### src/rtl/race_arbiter_pkg.sv
// Shared types for the two-player race arbiter: FSM states, player and key encodings, BCD digits.
package race_pkg;

    localparam int unsigned NUM_PLAYERS = 2;
    localparam int unsigned SCORE_BIN_W = 7;

    typedef enum logic [2:0] {
        ST_IDLE      = 3'd0,
        ST_PLAY      = 3'd1,
        ST_GRANT     = 3'd2,
        ST_WAIT_DONE = 3'd3,
        ST_OVER      = 3'd4
    } state_t;

    typedef enum logic {
        PLAYER_1 = 1'b0,
        PLAYER_2 = 1'b1
    } player_t;

    typedef enum logic [1:0] {
        KEY_NONE  = 2'b00,
        KEY_RIGHT = 2'b01,
        KEY_LEFT  = 2'b10,
        KEY_BOTH  = 2'b11
    } key_t;

    typedef logic [3:0] bcd_digit_t;

    // Box a key points at: left key -> box 0, right key -> box 1.
    function automatic logic key_to_box(key_t k);
        return k == KEY_RIGHT;
    endfunction

    function automatic logic [SCORE_BIN_W-1:0] bcd_to_bin(bcd_digit_t tens, bcd_digit_t ones);
        return SCORE_BIN_W'(tens) * SCORE_BIN_W'(10) + SCORE_BIN_W'(ones);
    endfunction

endpackage

### src/rtl/race_arbiter_bcd2_counter.sv
// Two-digit BCD score counter with synchronous clear and single-step increment (99 wraps to 00).
module bcd2_counter
    import race_pkg::*;
(
    input  logic       clk,
    input  logic       reset,
    input  logic       clear,
    input  logic       inc,
    output bcd_digit_t digit0,
    output bcd_digit_t digit1
);

    always_ff @(posedge clk) begin
        if (reset || clear) begin
            digit0 <= '0;
            digit1 <= '0;
        end else if (inc) begin
            if (digit0 == 4'd9) begin
                digit0 <= '0;
                digit1 <= (digit1 == 4'd9) ? 4'd0 : digit1 + 4'd1;
            end else begin
                digit0 <= digit0 + 4'd1;
            end
        end
    end

endmodule

### src/rtl/race_arbiter.sv
// Two-player button race arbiter: captures presses, serialises grants to a shared plotter, keeps BCD scores.
// Define RACE_ARB_LOCKOUT_EN to lock a player out for LOCK_CYCLES after a wrong press.
module race_arbiter
    import race_pkg::*;
#(
    parameter int unsigned TARGET      = 20,
    parameter int unsigned LOCK_CYCLES = 25_000_000
) (
    input  logic       clk,
    input  logic       reset,
    input  logic       start,
    input  logic [1:0] p1_key,
    input  logic [1:0] p2_key,
    input  logic       p1_box,
    input  logic       p2_box,
    input  logic       plot_done,
    output logic       plot_req,
    output logic       plot_player,
    output logic [1:0] advance,
    output logic [3:0] p1_score0,
    output logic [3:0] p1_score1,
    output logic [3:0] p2_score0,
    output logic [3:0] p2_score1,
    output logic       game_over,
    output logic [1:0] winner
);

    if (TARGET < 1 || TARGET > 99 || LOCK_CYCLES < 1) begin : g_bad_cfg
        $error("race_arbiter: TARGET must be 1..99 and LOCK_CYCLES at least 1");
    end

    state_t                  state;
    player_t                 gnt;
    player_t                 last_grant;
    player_t                 pick_c;
    key_t                    key_in   [NUM_PLAYERS];
    key_t                    key_prev [NUM_PLAYERS];
    key_t                    pend_key [NUM_PLAYERS];
    logic [NUM_PLAYERS-1:0]  pend;
    logic [NUM_PLAYERS-1:0]  press_c;
    logic [NUM_PLAYERS-1:0]  locked;
    logic [NUM_PLAYERS-1:0]  box_in;
    logic [NUM_PLAYERS-1:0]  score_inc_c;
    logic                    score_clr_c;
    logic                    match_c;
    logic [SCORE_BIN_W-1:0]  gnt_score_c;

    assign key_in[0] = key_t'(p1_key);
    assign key_in[1] = key_t'(p2_key);
    assign box_in    = {p2_box, p1_box};

    always_ff @(posedge clk) begin
        key_prev[0] <= key_in[0];
        key_prev[1] <= key_in[1];
    end

    // A press is a clean 00 -> single-key edge while the game is live.
    always_comb begin
        press_c = '0;
        for (int p = 0; p < NUM_PLAYERS; p++) begin
            press_c[p] = (state == ST_PLAY || state == ST_GRANT || state == ST_WAIT_DONE)
                      && key_prev[p] == KEY_NONE
                      && (key_in[p] == KEY_LEFT || key_in[p] == KEY_RIGHT)
                      && !locked[p];
        end
    end

    // Ties go to whoever was not served last.
    always_comb begin
        pick_c = PLAYER_1;
        if (pend == 2'b11) begin
            pick_c = (last_grant == PLAYER_1) ? PLAYER_2 : PLAYER_1;
        end else if (pend[1]) begin
            pick_c = PLAYER_2;
        end
    end

    assign match_c     = key_to_box(pend_key[gnt]) == box_in[gnt];
    assign score_inc_c = (state == ST_GRANT && match_c)
                       ? ((gnt == PLAYER_2) ? 2'b10 : 2'b01) : 2'b00;
    assign score_clr_c = (state == ST_IDLE) && start;
    assign gnt_score_c = (gnt == PLAYER_2) ? bcd_to_bin(p2_score1, p2_score0)
                                           : bcd_to_bin(p1_score1, p1_score0);

`ifdef RACE_ARB_LOCKOUT_EN
    localparam int unsigned LOCK_W = $clog2(LOCK_CYCLES + 1);

    logic [LOCK_W-1:0]      lock_cnt [NUM_PLAYERS];
    logic [NUM_PLAYERS-1:0] lock_load_c;

    assign lock_load_c = {gnt == PLAYER_2, gnt == PLAYER_1}
                       & {NUM_PLAYERS{state == ST_GRANT && !match_c}};

    always_ff @(posedge clk) begin
        if (reset) begin
            lock_cnt[0] <= '0;
            lock_cnt[1] <= '0;
        end else begin
            for (int p = 0; p < NUM_PLAYERS; p++) begin
                if (lock_load_c[p]) begin
                    lock_cnt[p] <= LOCK_W'(LOCK_CYCLES);
                end else if (lock_cnt[p] != '0) begin
                    lock_cnt[p] <= lock_cnt[p] - LOCK_W'(1);
                end
            end
        end
    end

    always_comb begin
        locked = '0;
        for (int p = 0; p < NUM_PLAYERS; p++) begin
            locked[p] = lock_cnt[p] != '0;
        end
    end
`else
    assign locked = '0;
`endif

    always_ff @(posedge clk) begin
        if (reset) begin
            state       <= ST_IDLE;
            pend        <= '0;
            pend_key[0] <= KEY_NONE;
            pend_key[1] <= KEY_NONE;
            gnt         <= PLAYER_1;
            last_grant  <= PLAYER_2;
            plot_req    <= 1'b0;
            plot_player <= 1'b0;
            advance     <= '0;
            game_over   <= 1'b0;
            winner      <= '0;
        end else begin
            advance <= '0;
            for (int p = 0; p < NUM_PLAYERS; p++) begin
                if (press_c[p] && !pend[p]) begin
                    pend[p]     <= 1'b1;
                    pend_key[p] <= key_in[p];
                end
            end
            case (state)
                ST_IDLE: begin
                    if (start) begin
                        state  <= ST_PLAY;
                        pend   <= '0;
                        winner <= '0;
                    end
                end
                ST_PLAY: begin
                    if (!start) begin
                        state <= ST_IDLE;
                    end else if (pend != '0) begin
                        state      <= ST_GRANT;
                        gnt        <= pick_c;
                        last_grant <= pick_c;
                    end
                end
                ST_GRANT: begin
                    pend[gnt] <= 1'b0;
                    if (match_c) begin
                        state       <= ST_WAIT_DONE;
                        advance     <= score_inc_c;
                        plot_req    <= 1'b1;
                        plot_player <= gnt;
                    end else begin
                        state <= ST_PLAY;
                    end
                end
                ST_WAIT_DONE: begin
                    if (plot_done) begin
                        plot_req <= 1'b0;
                        if (gnt_score_c == SCORE_BIN_W'(TARGET)) begin
                            state     <= ST_OVER;
                            game_over <= 1'b1;
                            winner    <= (gnt == PLAYER_2) ? 2'b10 : 2'b01;
                        end else begin
                            state <= ST_PLAY;
                        end
                    end
                end
                ST_OVER: begin
                    if (!start) begin
                        state     <= ST_IDLE;
                        game_over <= 1'b0;
                    end
                end
                default: state <= ST_IDLE;
            endcase
        end
    end

    bcd2_counter u_p1_score (
        .clk    (clk),
        .reset  (reset),
        .clear  (score_clr_c),
        .inc    (score_inc_c[0]),
        .digit0 (p1_score0),
        .digit1 (p1_score1)
    );

    bcd2_counter u_p2_score (
        .clk    (clk),
        .reset  (reset),
        .clear  (score_clr_c),
        .inc    (score_inc_c[1]),
        .digit0 (p2_score0),
        .digit1 (p2_score1)
    );

endmodule

### config.mk
export PLATFORM = ihp-sg13g2
export DESIGN_NAME = race_arbiter
export DESIGN_NICKNAME = d
export VERILOG_FILES = /design/src/rtl/race_arbiter_pkg.sv /design/src/rtl/race_arbiter_bcd2_counter.sv /design/src/rtl/race_arbiter.sv
export SDC_FILE = /design/constraint.sdc
export NUM_CORES = 1
export LEC_CHECK = 0
export BUFFER_PORTS_ARGS = -buffer_cell sg13g2_buf_2
export CAP_MARGIN = 40
export CORE_UTILIZATION = 55
export DETAILED_ROUTE_END_ITERATION = 6
export GPL_ROUTABILITY_DRIVEN = 0
export PLACE_DENSITY = 0.79
export SLEW_MARGIN = 20
export SYNTH_ARGS = -nofsm -noshare
export SYNTH_HDL_FRONTEND = slang
export SYNTH_HIERARCHICAL = 1
export SYNTH_SLANG_ARGS = --single-unit
### constraint.sdc
create_clock -name clk -period 1.65 [get_ports clk]
set_input_delay 0.165 -clock clk [delete_from_list [all_inputs] [get_ports clk]]
set_output_delay 0.165 -clock clk [all_outputs]
set_load 0.01 [all_outputs]
==> run_summary.xml, run 1 <==
<?xml version="1.0" encoding="UTF-8"?>
<metrics>
  <group name="pwr">
    <metric name="pwr-share-comb" unit="%">4.1</metric>
    <metric name="cellInternalPower" unit="mW">1.51</metric>
    <metric name="ir_drop" unit="V">0.00470</metric>
    <metric name="pwr_density_cell" unit="mW/mm^2">385</metric>
    <metric name="share_clk_of_total_power" unit="%">23.3</metric>
    <metric name="power_frac_seq" unit="%">72.6</metric>
    <metric name="switching_power" unit="mW">0.263</metric>
    <metric name="power.share.switching" unit="%">14.8</metric>
    <metric name="standby_leakage_power" unit="nW">145</metric>
  </group>
  <group name="grt">
    <metric name="global_route.overflow_total" unit="">0</metric>
    <metric name="groute.usage.overall" unit="%">6.61</metric>
    <metric name="number_of_global_route_vias_before_repair" unit="">1815</metric>
    <metric name="grt_max_degree" unit="">9</metric>
    <metric name="globalRoute.busiestLayer" unit="">Metal2</metric>
    <metric name="grt_use_metal4" unit="%">0</metric>
    <metric name="globalRoutemetal3Util" unit="%">9.25</metric>
    <metric name="grt_antenna_before_repair" unit="">0</metric>
    <metric name="first_pass_grt_wire_length" unit="um">10600</metric>
    <metric name="grt_util_metal2" unit="%">18.3</metric>
  </group>
  <group name="clocking">
    <metric name="cts_made_buffers" unit="">9</metric>
    <metric name="clock-sinks" unit="">39</metric>
    <metric name="path_clk_slew" unit="ns">0.04</metric>
    <metric name="htree_levels" unit="">3</metric>
    <metric name="cts_buffer_depth" unit="">2</metric>
    <metric name="tritoncts" unit="">done</metric>
    <metric name="worstSkewPairLatency" unit="ns">0.22</metric>
    <metric name="clockRootBuffer" unit="">buf_4</metric>
  </group>
  <group name="die">
    <metric name="die-width" unit="um">119</metric>
    <metric name="num_tap_cells" unit="">0</metric>
    <metric name="placement_rows" unit="">21</metric>
    <metric name="initial_core_util" unit="%">58.6</metric>
    <metric name="top_level_pins" unit="">33</metric>
    <metric name="die_area" unit="sq mm">0.0142</metric>
    <metric name="dieHeight" unit="um">119</metric>
    <metric name="core_area" unit="sq mm">0.00667</metric>
  </group>
  <group name="timing">
    <metric name="setup_total_negative_slack" unit="ns">0</metric>
    <metric name="hold_viol" unit="">0</metric>
    <metric name="slew_violations" unit="">0</metric>
    <metric name="postLayoutSetupSlackWorst" unit="ns">0.157</metric>
    <metric name="worst_pin_slew" unit="ns">0.243</metric>
    <metric name="min_period" unit="ns">1.49</metric>
    <metric name="unrepaired_setup_endpoints_after_global_routing" unit="">no</metric>
    <metric name="fin_skew" unit="ns">0.00654</metric>
    <metric name="number_of_setup_violations_in_the_final_report" unit="">0</metric>
    <metric name="pins_over_their_fanout_limit" unit="">0</metric>
    <metric name="achievable-frequency" unit="GHz">0.670</metric>
    <metric name="final_min_period_over_clock_period" unit="%">90.5</metric>
    <metric name="slew-limit-headroom" unit="%">90.3</metric>
  </group>
  <group name="synth">
    <metric name="yosys_top_cell_area_share" unit="%">48.9</metric>
    <metric name="synthTopCellsByArea" unit="">dfrbpq_1 (49%), nor2_1 (5.8%), o21ai_1 (4.9%)</metric>
    <metric name="ys_types" unit="">31</metric>
    <metric name="syn_inst" unit="">250</metric>
    <metric name="synth_seq_area_share" unit="%">48.9</metric>
    <metric name="synth_flop_cell" unit="">dfrbpq_1</metric>
    <metric name="postSynthRegisterBits" unit="">39</metric>
    <metric name="syn-cell-area" unit="sq mm">0.00391</metric>
    <metric name="synth.avg_cell_area" unit="sq um">15.6</metric>
    <metric name="synth_top_area_cell" unit="">dfrbpq_1</metric>
    <metric name="yosysWarnings" unit="">5</metric>
  </group>
  <group name="critical_path">
    <metric name="timing.critical_path.from_type" unit="">flop</metric>
    <metric name="crit_type" unit="">reg2reg</metric>
    <metric name="crit_fanout" unit="">5</metric>
    <metric name="sequence_of_cells_on_the_critical_path" unit="">nand2b_1, o21ai_1, xnor2_1, nand2_2, nor2_1, and2_1, nand3_1, mux2_1, nor2b_1</metric>
    <metric name="crit_required" unit="ns">1.75</metric>
    <metric name="timing.critical_path.arrival" unit="ns">1.59</metric>
    <metric name="crit_path_max_incr_delay" unit="ns">0.18</metric>
    <metric name="reg2reg_depth" unit="">9</metric>
    <metric name="end_kind" unit="">flop</metric>
    <metric name="timing.critical_path.slowest_stage_cell" unit="">dfrbpq_1</metric>
  </group>
  <group name="layout">
    <metric name="num_antenna_cells" unit="">0</metric>
    <metric name="layout-area-overhead-vs-synth" unit="%">17.9</metric>
    <metric name="finish.utilization" unit="%">69.1</metric>
    <metric name="drive_above_1_share" unit="%">15.4</metric>
    <metric name="nNetsFinal" unit="">342</metric>
  </group>
  <group name="route">
    <metric name="metal3_length" unit="um">2470</metric>
    <metric name="first_pass_iters" unit="">4</metric>
    <metric name="route.vias.total" unit="">1787</metric>
    <metric name="route.layer.metal2.wl" unit="um">3870</metric>
    <metric name="drt_first_iter_violations" unit="">124</metric>
    <metric name="drt-total-wl" unit="um">6460</metric>
    <metric name="count_of_unresolved_drc_violations_after_routing" unit="">0</metric>
    <metric name="routed_wire_length_per_instance" unit="um">19.5</metric>
    <metric name="route.antenna.remaining_nets" unit="">0</metric>
    <metric name="route.detailed.vias_per_inst" unit="">5.40</metric>
    <metric name="wl_metal4" unit="um">114</metric>
  </group>
  <group name="worst_hold_path">
    <metric name="worst_hold_path_cells" unit="">1</metric>
    <metric name="min-delay-path-class" unit="">in2reg</metric>
  </group>
  <group name="outcome">
    <metric name="status" unit="">finished clean</metric>
  </group>
  <group name="placed_design">
    <metric name="place.port_buffers" unit="">32</metric>
    <metric name="post-dp-hpwl" unit="um">5050</metric>
    <metric name="placement.setup.worst_slack" unit="ns">0.145</metric>
  </group>
  <group name="job">
    <metric name="max-cap-violations" unit="">0</metric>
  </group>
</metrics>
-- stage by stage --
stage / area, sq um / std cells / power, mW / hold slack (ns)
floorplan: 4170 / 286 / 1.35 / 0.197
global placement: 4450 / 319 / 1.37 / 0.268
detailed placement: 4450 / 319 / 1.37 / 0.270
CTS: 4590 / 329 / 1.78 / 0.0355
global route: 4610 / 331 / 1.83 / 0.0162
finish: 4610 / 331 / 1.77 / 0.0407
-- kinds of logic after synthesis --
group / share of synthesized area (%)
simple gates: 28.2
compound gates: 12.0
flops: 48.9
buf+inv: 3.48
xor+xnor: 4.09
mux: 2.79
other cells: 0.557
-- cell usage in the layout (no fill, tap or decap) --
master / n
inv_1: 15
a21oi_1: 19
buf_4: 9
a21oi_2: 2
a21o_1: 2
xor2_1: 2
buf_2: 32
nor3_1: 10
and3_1: 2
and2_1: 8
nor2b_2: 3
nor3_2: 1
nor4_2: 1
nand3b_1: 4
o21ai_1: 21
or2_1: 5
nand2b_1: 9
nor2_2: 2
xnor2_1: 9
nand2_2: 1
a221oi_1: 2
nand2_1: 15
nand4_1: 4
a22oi_1: 2
nand3_1: 11
nor2b_1: 14
nor4_1: 3
buf_1: 9
tiehi: 39
mux2_1: 6
dfrbpq_1: 39
or3_1: 1
nor2_1: 29
-- layer usage --
metal | vias up | part of all wire, %
Metal1 | 997 | -
Metal2 | 764 | 60
Metal3 | 26 | 38
Metal4 | 0 | 1.8
Metal5 | - | 0
-- synthesized netlist by cell type (4+ instances only) --
cell type	instances
nand4_1	4
inv_1	14
nor2b_1	14
and2_1	8
nand3b_1	4
nand2_1	15
nand3_1	11
a21oi_1	19
buf_1	5
or2_1	5
nor3_1	10
nand2b_1	9
dfrbpq_1	39
o21ai_1	21
mux2_1	6
nor2_1	31
xnor2_1	9
-- flip-flops by register name, summed over array words and instances (netlist names), named ones only --
name               count
key_prev               4
pend_key               4
u_p1_score/digit0      4
u_p1_score/digit1      4
u_p2_score/digit0      4
u_p2_score/digit1      4
state                  3
advance                2
pend                   2
winner                 2
game_over              1
gnt                    1
last_grant             1
plot_player            1
plot_req               1
-- layout make-up --
class | instances | area [sq um]
fillers | 350 | 2060
clock inverters | 1 | 5.44
repair buffers | 41 | 356
multi-input cells | 188 | 1850
tie cells | 39 | 283
flip-flops and latches | 39 | 1910
clock buffers | 9 | 131
inverters | 14 | 76.2
-- power groups by stage --
stage | combinational [mW] | clock (mW) | sequential [mW]
finish | 0.0729 | 0.414 | 1.29
global route | 0.0827 | 0.462 | 1.29
CTS | 0.0694 | 0.425 | 1.29
detailed placement | 0.0692 | 0 | 1.30
global placement | 0.0691 | 0 | 1.30
floorplan | 0.0507 | 0 | 1.30
-- what timing repair did --
item                                    in CTS  in global routing
hold buffers                                 0                  0
resized for setup                            0                  2
setup buffers                                0                  2
endpoints found under the setup margin       0                  4
-- critical path: cells and delay by family (launching register included) --
family | cells | cell delay [ns]
simple gates | 6 | 0.78
flops | 1 | 0.18
xor+xnor | 1 | 0.16
mux | 1 | 0.16
compound gates | 1 | 0.11
-- final timing paths --
check,start,to,slack (ns)
max,pend_key[0][1]$_SDFFCE_PN0P_,u_p2_score/digit1[1]$_SDFFE_PP0P_,0.16
min,p1_key[0],key_prev[0][0]$_DFF_P_,0.04
max reg2reg,pend_key[0][1]$_SDFFCE_PN0P_,u_p2_score/digit1[1]$_SDFFE_PP0P_,0.16
min reg2reg,plot_req$_SDFFE_PP0P_,plot_req$_SDFFE_PP0P_,0.29
Power figures use the tool's default switching activity.
==> run 2, diff against run 1 <==
--- a/config.mk
+++ b/config.mk
@@ -11,6 +11,8 @@
 export DETAILED_ROUTE_END_ITERATION = 6
 export GPL_ROUTABILITY_DRIVEN = 0
 export PLACE_DENSITY = 0.79
+export SETUP_SLACK_MARGIN = 0.2
+export SKIP_CTS_REPAIR_TIMING = 1
 export SLEW_MARGIN = 20
 export SYNTH_ARGS = -nofsm -noshare
 export SYNTH_HDL_FRONTEND = slang
==> run_summary.xml, run 2 (synthesized netlist as in run 1, its figures left out) <==
<?xml version="1.0" encoding="UTF-8"?>
<metrics>
  <group name="timing">
    <metric name="number_of_setup_violations_in_the_final_report" unit="">0</metric>
    <metric name="final_min_period_over_clock_period" unit="%">89.6</metric>
    <metric name="setup_total_negative_slack" unit="ns">0</metric>
    <metric name="hold_viol" unit="">0</metric>
    <metric name="achievable-frequency" unit="GHz">0.677</metric>
    <metric name="slew-limit-headroom" unit="%">90.6</metric>
    <metric name="slew_violations" unit="">0</metric>
    <metric name="min_period" unit="ns">1.48</metric>
    <metric name="fin_skew" unit="ns">0.00497</metric>
    <metric name="unrepaired_setup_endpoints_after_global_routing" unit="">yes</metric>
    <metric name="pins_over_their_fanout_limit" unit="">0</metric>
    <metric name="worst_pin_slew" unit="ns">0.236</metric>
  </group>
  <group name="critical_path">
    <metric name="timing.critical_path.arrival" unit="ns">1.57</metric>
    <metric name="timing.critical_path.from_type" unit="">flop</metric>
    <metric name="crit_required" unit="ns">1.74</metric>
    <metric name="crit_fanout" unit="">3</metric>
    <metric name="crit_type" unit="">reg2reg</metric>
    <metric name="end_kind" unit="">flop</metric>
    <metric name="reg2reg_depth" unit="">10</metric>
  </group>
  <group name="route">
    <metric name="route.detailed.vias_per_inst" unit="">5.42</metric>
    <metric name="route.vias.total" unit="">1838</metric>
    <metric name="first_pass_iters" unit="">4</metric>
    <metric name="route.antenna.remaining_nets" unit="">0</metric>
    <metric name="count_of_unresolved_drc_violations_after_routing" unit="">0</metric>
    <metric name="routed_wire_length_per_instance" unit="um">19.5</metric>
    <metric name="drt-total-wl" unit="um">6600</metric>
    <metric name="drt_first_iter_violations" unit="">109</metric>
  </group>
  <group name="layout">
    <metric name="nNetsFinal" unit="">350</metric>
    <metric name="num_antenna_cells" unit="">0</metric>
    <metric name="layout-area-overhead-vs-synth" unit="%">20.0</metric>
    <metric name="mostFrequentLayoutCells" unit="">dfrbpq_1 (39), tiehi (39), buf_2 (33)</metric>
    <metric name="final_area" unit="sq mm">0.00469</metric>
    <metric name="drive_above_1_share" unit="%">17.1</metric>
  </group>
  <group name="grt">
    <metric name="grt_antenna_before_repair" unit="">0</metric>
    <metric name="number_of_global_route_vias_before_repair" unit="">1815</metric>
    <metric name="global_route.overflow_total" unit="">0</metric>
    <metric name="grt_max_degree" unit="">9</metric>
    <metric name="groute.usage.overall" unit="%">6.61</metric>
    <metric name="first_pass_grt_wire_length" unit="um">10600</metric>
  </group>
  <group name="clocking">
    <metric name="path_clk_slew" unit="ns">0.04</metric>
    <metric name="worstSkewPairLatency" unit="ns">0.22</metric>
    <metric name="htree_levels" unit="">3</metric>
    <metric name="cts_buffer_depth" unit="">2</metric>
    <metric name="cts_made_buffers" unit="">9</metric>
    <metric name="clock-sinks" unit="">39</metric>
    <metric name="tritoncts" unit="">done</metric>
    <metric name="clockRootBuffer" unit="">buf_4</metric>
  </group>
  <group name="worst_hold_path">
    <metric name="min-delay-path-class" unit="">in2reg</metric>
    <metric name="worst_hold_path_cells" unit="">1</metric>
  </group>
  <group name="placed_design">
    <metric name="post-dp-hpwl" unit="um">5050</metric>
    <metric name="place.port_buffers" unit="">32</metric>
    <metric name="placedInstanceArea" unit="sq mm">0.00445</metric>
  </group>
  <group name="outcome">
    <metric name="status" unit="">finished clean</metric>
  </group>
  <group name="die">
    <metric name="die_area" unit="sq mm">0.0142</metric>
    <metric name="core_area" unit="sq mm">0.00667</metric>
    <metric name="placement_rows" unit="">21</metric>
    <metric name="die-width" unit="um">119</metric>
    <metric name="num_tap_cells" unit="">0</metric>
    <metric name="initial_core_util" unit="%">58.6</metric>
    <metric name="top_level_pins" unit="">33</metric>
    <metric name="dieHeight" unit="um">119</metric>
  </group>
  <group name="pwr">
    <metric name="standby_leakage_power" unit="nW">141</metric>
    <metric name="ir_drop" unit="V">0.00472</metric>
    <metric name="pwr_density_cell" unit="mW/mm^2">378</metric>
  </group>
  <group name="job">
    <metric name="max-cap-violations" unit="">0</metric>
  </group>
</metrics>
run 2: cell count changes in the layout (fill, tap and decap cells not counted), moves of 2 or more:
cell     before  now
nand2_2       1    3
buf_1         9   16
nand2_1      15   13
and2_2        0    2
and2_1        8    6
run 2: cell type report:
class	count	area (sq um)
clock inverters	1	5.44
flip-flops and latches	39	1910
inverters	14	76.2
repair buffers	49	415
multi-input cells	188	1870
tie cells	39	283
clock buffers	9	131
fillers	342	1980
run 2: path summary, 6_finish.rpt:
| check | from | endpoint | slack (ns) |
|---|---|---|---|
| min | p1_key[0] | key_prev[0][0]$_DFF_P_ | 0.04 |
| min reg2reg | plot_req$_SDFFE_PP0P_ | plot_req$_SDFFE_PP0P_ | 0.29 |
| max | pend_key[0][0]$_SDFFCE_PN0P_ | u_p2_score/digit1[3]$_SDFFE_PP0P_ | 0.17 |
| max reg2reg | pend_key[0][0]$_SDFFCE_PN0P_ | u_p2_score/digit1[3]$_SDFFE_PP0P_ | 0.17 |
run 2: stage by stage:
step | hold WS (ns) | setup WS [ns] | utilization [%] | power, mW | cells
2_1_floorplan | 0.197 | 0.275 | - | 1.35 | 286
3_3_place_gp | 0.268 | 0.205 | 66.7 | 1.37 | 319
3_5_place_dp | 0.270 | 0.145 | 66.7 | 1.37 | 319
4_1_cts | 0.0355 | 0.118 | 68.8 | 1.78 | 329
5_1_grt | 0.0162 | 0.0400 | 70.3 | 1.83 | 339
6_report | 0.0429 | 0.172 | 70.3 | 1.77 | 339
run 2: power breakdown:
group / total [mW] / internal, mW / switching [mW]
sequential: 1.29 / 1.28 / 0.00555
clock: 0.411 / 0.202 / 0.209
combinational: 0.0737 / 0.0274 / 0.0463
total: 1.77 / 1.51 / 0.261
run 2: metal layers:
layer	GRT usage [%]	wire [um]
Metal2	18.3	4000
Metal3	9.25	2470
Metal4	0	124
Metal5	0	4
run 2: worst max-delay path: stages, from the launching register on:
cell and delay [ns]:
dfrbpq_1 0.20, nand2b_1 0.06, o21ai_1 0.11, xnor2_1 0.18, nand2_2 0.13, buf_1 0.10
nor2_2 0.07, and2_2 0.13, nand3_1 0.12, mux2_1 0.17, a21oi_2 0.08
==> run 3, diff against run 2 <==
--- a/config.mk
+++ b/config.mk
@@ -7,10 +7,11 @@
 export LEC_CHECK = 0
 export BUFFER_PORTS_ARGS = -buffer_cell sg13g2_buf_2
 export CAP_MARGIN = 40
-export CORE_UTILIZATION = 55
+export CORE_UTILIZATION = 50
 export DETAILED_ROUTE_END_ITERATION = 6
 export GPL_ROUTABILITY_DRIVEN = 0
-export PLACE_DENSITY = 0.79
+export MAX_ROUTING_LAYER = Metal4
+export PLACE_DENSITY = 0.72
 export SETUP_SLACK_MARGIN = 0.2
 export SKIP_CTS_REPAIR_TIMING = 1
 export SLEW_MARGIN = 20
==> run_summary.xml, run 3 (synthesized netlist as in run 1, its figures left out) <==
<?xml version="1.0" encoding="UTF-8"?>
<metrics>
  <group name="outcome">
    <metric name="status" unit="">finished clean</metric>
  </group>
  <group name="clocking">
    <metric name="clockRootBuffer" unit="">buf_4</metric>
    <metric name="tritoncts" unit="">done</metric>
    <metric name="htree_levels" unit="">3</metric>
    <metric name="cts_buffer_depth" unit="">2</metric>
    <metric name="clock-sinks" unit="">39</metric>
    <metric name="path_clk_slew" unit="ns">0.04</metric>
    <metric name="cts_made_buffers" unit="">9</metric>
    <metric name="worstSkewPairLatency" unit="ns">0.22</metric>
  </group>
  <group name="route">
    <metric name="count_of_unresolved_drc_violations_after_routing" unit="">0</metric>
    <metric name="route.layer.metal2.wl" unit="um">3910</metric>
    <metric name="wl_metal4" unit="um">205</metric>
    <metric name="route.antenna.remaining_nets" unit="">0</metric>
    <metric name="route.detailed.vias_per_inst" unit="">5.39</metric>
    <metric name="route.vias.total" unit="">1833</metric>
    <metric name="drt-total-wl" unit="um">6620</metric>
    <metric name="first_pass_iters" unit="">4</metric>
    <metric name="drt_first_iter_violations" unit="">78</metric>
    <metric name="routed_wire_length_per_instance" unit="um">19.5</metric>
    <metric name="metal3_length" unit="um">2510</metric>
  </group>
  <group name="layout">
    <metric name="drive_above_1_share" unit="%">15.6</metric>
    <metric name="layout-area-overhead-vs-synth" unit="%">19.7</metric>
    <metric name="multi_input_area" unit="sq mm">0.00185</metric>
    <metric name="final_area" unit="sq mm">0.00468</metric>
    <metric name="num-fill-cells" unit="">434</metric>
    <metric name="finish.utilization" unit="%">61.2</metric>
    <metric name="ff_latch_area" unit="sq mm">0.00191</metric>
    <metric name="fin_cells" unit="">340</metric>
    <metric name="nNetsFinal" unit="">351</metric>
    <metric name="mostFrequentLayoutCells" unit="">dfrbpq_1 (39), tiehi (39), buf_2 (32)</metric>
    <metric name="num_antenna_cells" unit="">0</metric>
  </group>
  <group name="die">
    <metric name="core_area" unit="sq mm">0.00764</metric>
    <metric name="initial_core_util" unit="%">51.2</metric>
    <metric name="top_level_pins" unit="">33</metric>
    <metric name="num_tap_cells" unit="">0</metric>
    <metric name="die_area" unit="sq mm">0.0152</metric>
    <metric name="die-width" unit="um">123</metric>
    <metric name="dieHeight" unit="um">123</metric>
    <metric name="placement_rows" unit="">23</metric>
  </group>
  <group name="critical_path">
    <metric name="crit_type" unit="">reg2reg</metric>
    <metric name="end_kind" unit="">flop</metric>
    <metric name="critical_path.n_buffers_inverters" unit="">0</metric>
    <metric name="timing.critical_path.max_delay_family" unit="">simple AND/OR/NAND/NOR gates</metric>
    <metric name="timing.critical_path.from_type" unit="">flop</metric>
    <metric name="timing.critical_path.arrival" unit="ns">1.54</metric>
    <metric name="crit_fanout" unit="">4</metric>
    <metric name="reg2reg_depth" unit="">9</metric>
    <metric name="crit_path_max_incr_delay" unit="ns">0.18</metric>
    <metric name="critical_path_depth" unit="">9</metric>
    <metric name="crit_required" unit="ns">1.74</metric>
    <metric name="timing.critical_path.slowest_stage_cell" unit="">dfrbpq_1</metric>
    <metric name="sequence_of_cells_on_the_critical_path" unit="">nand2b_1, o21ai_1, xnor2_1, nand2_2, nor2_2, and2_2, nand3_1, mux2_1, nor2b_1</metric>
  </group>
  <group name="pwr">
    <metric name="pwr_density_cell" unit="mW/mm^2">380</metric>
    <metric name="cellInternalPower" unit="mW">1.51</metric>
    <metric name="switching_power" unit="mW">0.266</metric>
    <metric name="power_frac_seq" unit="%">72.5</metric>
    <metric name="pwr-share-comb" unit="%">4.2</metric>
    <metric name="standby_leakage_power" unit="nW">198</metric>
    <metric name="share_clk_of_total_power" unit="%">23.3</metric>
    <metric name="power.share.switching" unit="%">15.0</metric>
    <metric name="ir_drop" unit="V">0.00763</metric>
  </group>
  <group name="timing">
    <metric name="achievable-frequency" unit="GHz">0.693</metric>
    <metric name="fin_skew" unit="ns">0.00334</metric>
    <metric name="number_of_setup_violations_in_the_final_report" unit="">0</metric>
    <metric name="unrepaired_setup_endpoints_after_global_routing" unit="">yes</metric>
    <metric name="slew-limit-headroom" unit="%">90.8</metric>
    <metric name="worst_pin_slew" unit="ns">0.230</metric>
    <metric name="min_period" unit="ns">1.44</metric>
    <metric name="hold_viol" unit="">0</metric>
    <metric name="setup_total_negative_slack" unit="ns">0</metric>
    <metric name="slew_violations" unit="">0</metric>
    <metric name="final_min_period_over_clock_period" unit="%">87.5</metric>
    <metric name="postLayoutSetupSlackWorst" unit="ns">0.206</metric>
    <metric name="pins_over_their_fanout_limit" unit="">0</metric>
  </group>
  <group name="grt">
    <metric name="global_route.overflow_total" unit="">0</metric>
    <metric name="first_pass_grt_wire_length" unit="um">10600</metric>
    <metric name="number_of_global_route_vias_before_repair" unit="">1777</metric>
    <metric name="grt_antenna_before_repair" unit="">0</metric>
    <metric name="grt_max_degree" unit="">9</metric>
    <metric name="groute.usage.overall" unit="%">8.47</metric>
  </group>
  <group name="worst_hold_path">
    <metric name="min-delay-path-class" unit="">in2reg</metric>
    <metric name="worst_hold_path_cells" unit="">1</metric>
  </group>
  <group name="placed_design">
    <metric name="placement.setup.worst_slack" unit="ns">0.0941</metric>
    <metric name="placedInstanceArea" unit="sq mm">0.00445</metric>
    <metric name="place.port_buffers" unit="">32</metric>
    <metric name="placedCellCount" unit="">319</metric>
    <metric name="post-dp-hpwl" unit="um">5050</metric>
  </group>
  <group name="job">
    <metric name="max-cap-violations" unit="">0</metric>
  </group>
</metrics>
-- run 3: cell types whose count changed in the layout (fill, tap and decap cells not counted), sizes merged --
cell  delta
buf      +1
-- run 3: final timing paths --
check,from,end,slack [ns]
worst max register to register,pend_key[0][1]$_SDFFCE_PN0P_,u_p2_score/digit1[1]$_SDFFE_PP0P_,0.21
worst min-delay path,p2_key[0],key_prev[0][2]$_DFF_P_,0.04
worst max-delay path,pend_key[0][1]$_SDFFCE_PN0P_,u_p2_score/digit1[1]$_SDFFE_PP0P_,0.21
worst min register to register,pend_key[1][1]$_SDFFCE_PN0P_,pend_key[1][1]$_SDFFCE_PN0P_,0.31
-- run 3: area by class of cell --
| class | instances | area share (%) |
|---|---|---|
| clock buffers | 9 | 2.79 |
| clock inverters | 1 | 0.116 |
| inverters | 14 | 1.63 |
| multi-input cells | 188 | 39.6 |
| flip-flops and latches | 39 | 40.8 |
| tie cells | 39 | 6.05 |
| repair buffers | 50 | 9.00 |
-- run 3: per-stage QoR --
stage          hold slack (ns)  total power, mW
2_1_floorplan            0.197             1.35
3_3_place_gp             0.267             1.37
3_5_place_dp             0.267             1.37
4_1_cts                 0.0285             1.79
5_1_grt                0.00941             1.84
6_report                0.0405             1.78
-- run 3: routing by layer --
| metal | up-vias | track usage (%) | share of wire, % |
|---|---|---|---|
| Metal5 | - | - | 0 |
| Metal4 | 0 | 0 | 3.1 |
| Metal3 | 34 | 8.03 | 38 |
| Metal2 | 776 | 17.5 | 59 |
| Metal1 | 1023 | - | - |
-- run 3: power groups by stage --
| stage | combinational [mW] | sequential [mW] | clock (mW) |
|---|---|---|---|
| after global placement | 0.0702 | 1.30 | 0 |
| final | 0.0747 | 1.29 | 0.415 |
| after global routing | 0.0839 | 1.29 | 0.473 |
| after floorplan | 0.0507 | 1.30 | 0 |
| after CTS | 0.0715 | 1.29 | 0.433 |
| after detailed placement | 0.0710 | 1.30 | 0 |
